`src/rtl/sha_nonce_dispatcher.sv`:
```
// sha_nonce_dispatcher
// Feeds the SHA hashing pipeline: accepts one work unit (midstate, header tail,
// inclusive nonce range), emits one beat per clock across the range, then waits
// PIPE_DEPTH cycles for the last beat to leave the pipeline and pulses done.
//
// Optional feature macro: SHA_DISPATCH_ABORT_EN
//   Adds the abort input and the done_aborted output. When abort is sampled high
//   in RUN, beats stop, the range is dropped and the drain still runs.
//
// state  | meaning
// -------+----------------------------------------------------------------
// IDLE   | work_ready high, waiting for a work unit
// RUN    | one beat on the outputs every cycle, nonce counting toward end
// DRAIN  | no beats; counting down until the last beat has left the pipe
module sha_nonce_dispatcher #(
    parameter int MIDSTATE_WIDTH = 256,
    parameter int TAIL_WIDTH     = 96,
    parameter int NONCE_WIDTH    = 32,
    parameter int PIPE_DEPTH     = 64
) (
    input  logic                      clk,
    input  logic                      reset_n,
    input  logic                      work_valid,
    output logic                      work_ready,
    input  logic [MIDSTATE_WIDTH-1:0] work_midstate,
    input  logic [TAIL_WIDTH-1:0]     work_tail,
    input  logic [NONCE_WIDTH-1:0]    work_nonce_start,
    input  logic [NONCE_WIDTH-1:0]    work_nonce_end,
`ifdef SHA_DISPATCH_ABORT_EN
    input  logic                      abort,
    output logic                      done_aborted,
`endif
    output logic                      out_valid,
    output logic [MIDSTATE_WIDTH-1:0] out_midstate,
    output logic [TAIL_WIDTH-1:0]     out_tail,
    output logic [NONCE_WIDTH-1:0]    out_nonce,
    output logic                      out_last,
    output logic                      busy,
    output logic                      done
);

    // Wide enough to hold PIPE_DEPTH-1 and never zero bits, even for PIPE_DEPTH=1.
    localparam int CNT_W = $clog2(PIPE_DEPTH + 1);

    typedef enum logic [1:0] {
        ST_IDLE  = 2'd0,
        ST_RUN   = 2'd1,
        ST_DRAIN = 2'd2
    } state_t;

    state_t                 r_state;
    logic [NONCE_WIDTH-1:0] r_nonce_end;
    logic [CNT_W-1:0]       r_drain_cnt;

    logic [NONCE_WIDTH-1:0] w_next_nonce;
    logic                   w_is_last;
    logic                   w_abort;

    // The beat on the outputs is the counter itself, so "last" compares the
    // presented nonce; modulo arithmetic makes wrap-around ranges free.
    assign w_next_nonce = out_nonce + NONCE_WIDTH'(1);
    assign w_is_last    = (out_nonce == r_nonce_end);

`ifdef SHA_DISPATCH_ABORT_EN
    assign w_abort = abort;
`else
    assign w_abort = 1'b0;
`endif

    // Main dispatcher FSM; every output is a register updated here.
    always_ff @(posedge clk) begin
        if (!reset_n) begin
            r_state      <= ST_IDLE;
            r_nonce_end  <= '0;
            r_drain_cnt  <= '0;
            work_ready   <= 1'b1;
            out_valid    <= 1'b0;
            out_last     <= 1'b0;
            out_nonce    <= '0;
            out_midstate <= '0;
            out_tail     <= '0;
            busy         <= 1'b0;
            done         <= 1'b0;
        end else begin
            case (r_state)
                ST_IDLE: begin
                    done <= 1'b0;
                    if (work_valid) begin
                        r_state      <= ST_RUN;
                        r_nonce_end  <= work_nonce_end;
                        out_midstate <= work_midstate;
                        out_tail     <= work_tail;
                        out_nonce    <= work_nonce_start;
                        out_last     <= (work_nonce_start == work_nonce_end);
                        out_valid    <= 1'b1;
                        work_ready   <= 1'b0;
                        busy         <= 1'b1;
                    end
                end
                ST_RUN: begin
                    // The final beat wins over a simultaneous abort.
                    if (w_is_last || w_abort) begin
                        r_state     <= ST_DRAIN;
                        r_drain_cnt <= CNT_W'(PIPE_DEPTH - 1);
                        out_valid   <= 1'b0;
                        out_last    <= 1'b0;
                        done        <= (PIPE_DEPTH == 1);
                    end else begin
                        out_nonce <= w_next_nonce;
                        out_last  <= (w_next_nonce == r_nonce_end);
                    end
                end
                ST_DRAIN: begin
                    if (r_drain_cnt == '0) begin
                        r_state    <= ST_IDLE;
                        work_ready <= 1'b1;
                        busy       <= 1'b0;
                        done       <= 1'b0;
                    end else begin
                        r_drain_cnt <= r_drain_cnt - CNT_W'(1);
                        done        <= (r_drain_cnt == CNT_W'(1));
                    end
                end
                default: begin
                    r_state    <= ST_IDLE;
                    work_ready <= 1'b1;
                    out_valid  <= 1'b0;
                    out_last   <= 1'b0;
                    busy       <= 1'b0;
                    done       <= 1'b0;
                end
            endcase
        end
    end

`ifdef SHA_DISPATCH_ABORT_EN
    logic r_aborted;

    // Remember whether the range was cut short and qualify the done pulse with it.
    always_ff @(posedge clk) begin
        if (!reset_n) begin
            r_aborted    <= 1'b0;
            done_aborted <= 1'b0;
        end else begin
            case (r_state)
                ST_RUN: begin
                    if (!w_is_last && abort) begin
                        r_aborted    <= 1'b1;
                        done_aborted <= (PIPE_DEPTH == 1);
                    end
                end
                ST_DRAIN: begin
                    if (r_drain_cnt == '0) begin
                        r_aborted    <= 1'b0;
                        done_aborted <= 1'b0;
                    end else begin
                        done_aborted <= (r_drain_cnt == CNT_W'(1)) && r_aborted;
                    end
                end
                default: begin
                    r_aborted    <= 1'b0;
                    done_aborted <= 1'b0;
                end
            endcase
        end
    end
`endif

endmodule

```
`config.mk`:
```
export PLATFORM = asap7
export DESIGN_NAME = sha_nonce_dispatcher
export DESIGN_NICKNAME = d
export VERILOG_FILES = /design/src/rtl/sha_nonce_dispatcher.sv
export SDC_FILE = /design/constraint.sdc
export NUM_CORES = 1
export LEC_CHECK = 0
export ABC_CLOCK_PERIOD_IN_PS = 430
export BUFFER_PORTS_ARGS = -buffer_cell BUFx2_ASAP7_75t_R
export CELL_PAD_IN_SITES_DETAIL_PLACEMENT = 1
export CELL_PAD_IN_SITES_GLOBAL_PLACEMENT = 1
export CORE_MARGIN = 1
export CORE_UTILIZATION = 34
export CORNER = TC
export DETAILED_ROUTE_END_ITERATION = 8
export PLACE_DENSITY_LB_ADDON = 0.25
export SLEW_MARGIN = 15
export SYNTH_ARGS = -nofsm -noshare
export SYNTH_HDL_FRONTEND = slang
export SYNTH_SLANG_ARGS = --single-unit
```
`constraint.sdc`:
```
# times in ps, capacitances in fF
create_clock -name clk -period 430 [get_ports clk]
set_input_delay 43 -clock clk [delete_from_list [all_inputs] [get_ports clk]]
set_output_delay 43 -clock clk [all_outputs]
set_load 2 [all_outputs]
```
==> results.cfg, run 1 <==
[cells_and_area]
fill_cells = 5618
final_design_area_no_fill_sq_um = 383.0
layout.core_utilization_pct = 47.29
num_antenna_cells = 0
multi_input_comb_area_sq_um = 123.3
nets = 3756
seq_area_sq_um = 125.4
layout-drive-gt1-share_pct = 67.49
syn2layout_area_growth_pct = 37.58

[pwr]
cell_int_power_uw = 2268
pwr-share-seq_pct = 43.5
pwr-share-clk_pct = 31.3
p_sw_share_pct = 27.25
total_power_uw = 3118
comb_power_share_pct = 25.2
power_density_of_the_placed_cells_nw_per_um2 = 8141
static-leakage-power_uw = 0.3510
peakVddDrop_uv = 3232
netSwitchingPower_uw = 849.7

[critical_path]
timing.critical_path.slowest_cell_delay_ps = 67
crit_path_max_fanout = 27
cpMostUsedCell = OA21x2
timing.critical_path.arrival_ps = 493
critPathKind = flop to flop
critical_path.startpoint_type = flop
cp_slowest_cell = DFFHQNx1
cp_cell_sequence = XNOR2x2, AND4x1, AND5x1, AND3x1, AO21x1, AND2x2, OA21x2, OA21x2
critPathRequiredTime_ps = 509
worst_r2r_path_depth = 8
crit_path_end_kind = flop

[clock_network]
cts-root-to-sink-buffers = 3
post-cts-setup-buffers = 0
clkTransAtPathRegs_ps = 17
clock-sinks = 430
clock-root-buffer = BUFx8
clk-insertion-delay-late_ps = 104
numCtsBuffers = 26
tritoncts_clock_tree = built
cts-htree-levels = 1

[grt]
global_route.overflow_total = 0
first_global_vias = 24000
wire_length_of_the_first_global_routing_pass_um = 14320
grt_max_degree = 135
overall_routing_resource_usage_pct = 12.18

[timing]
unrepaired_setup_endpoints_after_global_routing = false
min_period_ps = 414.1
timing.final.crit_share_pct = 96.29
fin_setup_tns_ps = 0
clock_skew_ps = 15.91
fmax_mhz = 2415
timing.final.hold_violations = 0
finalSetupViolCount = 0
worst_slew_margin_rel_pct = 47.70
worst_slew_pin_slew_ps = 167.4
drv_slew = 0
whs_ps = 6.378

[synth]
post_synth.cell_area_avg_sq_um = 0.1286
synth.cells.most_frequent = DFFHQNx1 (430), INVx1 (419), OA211x2 (410), OR2x2 (370), BUFx2 (149)
dominantRegCellSynth = DFFHQNx1
synth_async_sr_flop_share_pct = 0
ys_seq_elements = 430
synth_cell_types = 36
post_synth_instance_area_sq_um = 278.4
net_count_of_the_mapped_netlist = 2584
synth_top_cell_by_area = DFFHQNx1
netlist_top_cells_area = DFFHQNx1 (45%), OA211x2 (17%), OR2x2 (12%)
synthMostInstantiatedCell = DFFHQNx1
synth_cells = 2165
ys.warnings.count = 1
post-synth-top-area-fraction_pct = 45.04
fraction_of_the_yosys_area_taken_by_sequential_cells_pct = 45.04

[route]
route.layer.m2.wl_um = 3461
dr_wl_m4_um = 1176
vias_per_cell = 6.905
total_via_count_after_detailed_routing = 24990
m3RoutedLength_um = 4670
dr.pass1.iters = 5
drt-total-wl_um = 9939
antenna_left = 0
drc = 0
detailedRoute.firstIterationViolations = 510
wl_per_cell_um = 2.746

[die]
die_area_sq_um = 937.2
chipWidth_um = 30.61
initial_core_util_pct = 34.37
placement_rows = 105
placeableCoreArea_sq_um = 809.8
die-height_um = 30.61
i_o_pin_count = 808

[placement]
gpl.final_weighted_congestion = 0.6146
dp_hpwl_um = 7303
number_of_buffer_cells_added_on_primary_ports = 807
placedInstanceArea_sq_um = 338.8

[outcome]
outcome = completed

[hold_path]
worst_hold_path_type = input port to flop
holdPathStages = 5

[job]
max_cap_violations = 0
layer usage:
| layer | global-route usage [%] | share of wire (%) | vias to the layer above |
|---|---|---|---|
| M7 | 0 | 0 | - |
| M6 | 0 | 0 | 0 |
| M5 | 3.895 | 6.3 | 2 |
| M4 | 4.694 | 12 | 576 |
| M3 | 25.42 | 47 | 1743 |
| M2 | 25.35 | 35 | 13270 |
| M1 | - | - | 9403 |
timing repair:
action | 4_1_cts | 5_1_grt
endpoints found under the setup margin | 0 | 51
resized for setup | 0 | 1
endpoints found under the hold margin | 397 | 0
hold buffers | 441 | 0
state kept, by name, summed over array words and instances (netlist names):
signal	flops
r_state	2
done	1
r_nonce_end	32
work_ready	1
out_nonce	32
out_midstate	256
out_last	1
out_tail	96
r_drain_cnt	7
busy	1
out_valid	1
cells by family after synthesis:
group	count (synthesis)	share of synthesized area, %
compound gates	527	21.71
xor+xnor	84	4.845
fa+ha+maj	1	0.04714
buf+inv	572	10.65
flops	430	45.04
simple gates	551	17.70
power by group through the flow:
| stage | Sequential [uW] | Combinational (uW) | Clock (uW) |
|---|---|---|---|
| 4_1_cts | 1360 | 785 | 989 |
| 6_report | 1360 | 786 | 976 |
| 3_5_place_dp | 1390 | 708 | 0 |
| 2_1_floorplan | 1390 | 473 | 0 |
| 5_1_grt | 1360 | 821 | 1020 |
| 3_3_place_gp | 1390 | 704 | 0 |
final timing paths:
kind | from | endpoint | slack, ps
min | work_nonce_start[28] | out_nonce[28] | 6
max | out_nonce[15] | out_nonce[4] | 16
max reg2reg | out_nonce[15] | out_nonce[4] | 16
min reg2reg | r_drain_cnt[6] | r_drain_cnt[6] | 62
worst max-delay path, delay by kind of cell, from the launching register on:
family           cells  cell delay, ps
AND/OR/NAND/NOR      4             167
flip-flops           1              67
XOR/XNOR             1              39
AO/OA/AOI/OAI        3             100
metrics by stage:
stage / instances / setup slack, ps
6_report: 3619 / 15.95
3_3_place_gp: 3130 / 32.41
4_1_cts: 3618 / 20.46
2_1_floorplan: 2165 / 15.50
3_5_place_dp: 3130 / 29.42
5_1_grt: 3619 / 1.043
cell usage in the layout, fill, tap and decap left out, types with 2 or more instances in the layout:
cell type	n
INVx3	7
BUFx24	3
OR2x2	370
BUFx2	1248
AO22x1	5
INVx1	419
BUFx4f	2
BUFx8	3
AND3x1	22
AOI22x1	2
BUFx16f	24
DFFHQNx1	429
AO32x1	2
BUFx6f	14
AND4x1	13
AND5x1	6
OAI21x1	5
OA21x2	27
NOR2x1	17
OA211x2	410
OR3x1	17
BUFx3	33
OR4x1	20
AO221x1	2
BUFx10	8
XNOR2x2	52
AOI21x1	7
NOR3x1	2
XOR2x2	31
AOI211x1	6
AO21x1	55
OR5x1	9
AND2x2	25
NAND2x1	50
cell type report:
type,instances,area share [%]
Sequential cell,430,32.74
Multi-Input combinational cell,1163,32.20
Timing Repair Buffer,1297,25.24
Inverter,419,4.785
Clock buffer,38,2.775
Tap cell,263,2.002
Clock inverter,9,0.2512
No activity file was read; power rests on OpenSTA's default activity.
==> inputs of run 2 (changes only) <==
- HOLD_SLACK_MARGIN: unset -> 3.0
- REMOVE_ABC_BUFFERS: unset -> 1
==> run 2 against run 1 <==
Power increased by 0.89%. Combinational power increased by 2.8%. Clock skew decreased by 5.1 ps. Routed wire length increased by 6.6%. Die area unchanged. Utilization increased by 0.75 points. Design area increased by 1.6%. Sequential cell count unchanged. Register-to-register slack improved by 5 ps. Clock power increased by 0.4%. Worst hold slack improved by 2.9 ps.
==> results.cfg, run 2 (synthesis gave the netlist of run 1 again) <==
[outcome]
outcome = completed

[die]
die_area_sq_um = 937.2
placeableCoreArea_sq_um = 809.8
placement_rows = 105
chipWidth_um = 30.61
i_o_pin_count = 808
die-height_um = 30.61
initial_core_util_pct = 34.37

[route]
drc = 0
antenna_left = 0
drt-total-wl_um = 10600
dr_wl_m4_um = 1412
vias_per_cell = 7.021
wl_per_cell_um = 2.861
total_via_count_after_detailed_routing = 26010
m3RoutedLength_um = 4891
route.layer.m2.wl_um = 3727
dr.pass1.iters = 4
detailedRoute.firstIterationViolations = 466

[clock_network]
cts_resized = 0
clock-root-buffer = BUFx8
clkTransAtPathRegs_ps = 18
post-cts-setup-buffers = 0
cts-htree-levels = 1
numCtsBuffers = 27
tritoncts_clock_tree = built
cts-root-to-sink-buffers = 3
clock-sinks = 430
number_of_buffers_inserted_by_hold_repair_at_cts = 518
clk-insertion-delay-late_ps = 101

[critical_path]
timing.critical_path.arrival_ps = 497
critPathRequiredTime_ps = 518
cp_slowest_cell = DFFHQNx1
timing.critical_path.slowest_cell_delay_ps = 75
critPathKind = flop to flop
cp_cell_sequence = OR4x1, OR2x2, OR2x2, OR4x1, XNOR2x2, AND5x1, AND5x1, AO31x2
crit_path_max_fanout = 9
critical_path.startpoint_type = flop
crit_path_end_kind = flop

[cells_and_area]
most-common-layout-cells = BUFx2 (1334), DFFHQNx1 (430), INVx1 (419)
largest-register = out_midstate
syn2layout_area_growth_pct = 39.76
largest_registers = out_midstate x256, out_tail x96
nets = 3840
layout-drive-gt1-share_pct = 68.27
largest_register_ffs = 256
num_antenna_cells = 0
final_design_area_no_fill_sq_um = 389.1
layout.core_utilization_pct = 48.04
layout.cells.most_common = BUFx2

[timing]
min_period_ps = 409.2
whs_ps = 9.262
timing.final.hold_violations = 0
finalSetupViolCount = 0
worst_slew_margin_rel_pct = 31.41
drv_slew = 0
fmax_mhz = 2444
unrepaired_setup_endpoints_after_global_routing = false
clock_skew_ps = 10.86
worst_slew_pin_slew_ps = 219.5
timing.final.crit_share_pct = 95.17

[grt]
first_global_vias = 24280
wire_length_of_the_first_global_routing_pass_um = 15120
global_route.overflow_total = 0
grt_max_degree = 124
overall_routing_resource_usage_pct = 12.93

[pwr]
peakVddDrop_uv = 3223
netSwitchingPower_uw = 870.3
cell_int_power_uw = 2275
comb_power_share_pct = 25.7
p_sw_share_pct = 27.67
power_density_of_the_placed_cells_nw_per_um2 = 8086
static-leakage-power_uw = 0.3561
pwr-share-clk_pct = 31.2
pwr-share-seq_pct = 43.2

[placement]
gpl.final_weighted_congestion = 0.6131
number_of_buffer_cells_added_on_primary_ports = 807
placedInstanceArea_sq_um = 338.5
dp_hpwl_um = 7513

[job]
max_cap_violations = 0

[hold_path]
worst_hold_path_type = input port to flop
[run 2: changes by cell type in the layout (fill, tap and decap cells not counted), moves of 2 or more]
cell	previous run	this run
BUFx6f	14	12
INVx3	7	3
BUFx4f	2	5
BUFx3	33	35
BUFx2	1248	1334
[run 2: stage by stage]
stage / worst slack [ps] / power (uW) / instances / TNS, ps
after floorplan: -1226 / 1915 / 2012 / -373467
after global placement: 25.95 / 2100 / 3129 / 0
after detailed placement: 24.54 / 2104 / 3129 / 0
after CTS: 23.18 / 3147 / 3696 / 0
after global routing: 16.23 / 3223 / 3704 / 0
final: 20.75 / 3146 / 3704 / 0
[run 2: power by group through the flow]
stage / clock [uW] / combinational [uW] / sequential, uW
detailed placement: 0 / 710 / 1390
global route: 1020 / 841 / 1360
CTS: 990 / 800 / 1360
global placement: 0 / 707 / 1390
floorplan: 0 / 525 / 1390
finish: 980 / 808 / 1360
[run 2: worst max-delay path, delay by kind of cell (launching register included)]
| kind | cells | cell delay (ps) |
|---|---|---|
| AOI/OAI and AO/OA | 1 | 22 |
| xor gates and xnor gates | 1 | 34 |
| and+or+nand+nor | 6 | 261 |
| DFF | 1 | 75 |
[run 2: area by class of cell]
| cell class | instances | area (sq um) |
|---|---|---|
| Clock buffer | 42 | 10.69 |
| Clock inverter | 7 | 1.166 |
| Fill cell | 5725 | 420.8 |
| Inverter | 419 | 18.33 |
| Multi-Input combinational cell | 1163 | 123.3 |
| Sequential cell | 430 | 125.4 |
| Tap cell | 263 | 7.669 |
| Timing Repair Buffer | 1380 | 102.5 |
[run 2: final timing paths]
path	slack (ps)	end	cells after the start	start
setup / recovery	21	out_last	8	out_nonce[7]
hold / removal	9	r_nonce_end[22]	4	work_nonce_end[22]
setup reg to reg	21	out_last	8	out_nonce[7]
hold reg to reg	61	r_drain_cnt[6]	2	r_drain_cnt[6]
[run 2: metal layers]
metal	up-vias	track usage [%]	share of wire, %
M7	-	0	0.066
M6	2	0	0
M5	2	3.312	5.3
M4	533	5.475	13
M3	1908	26.31	46
M2	13990	28.00	35
M1	9572	-	-
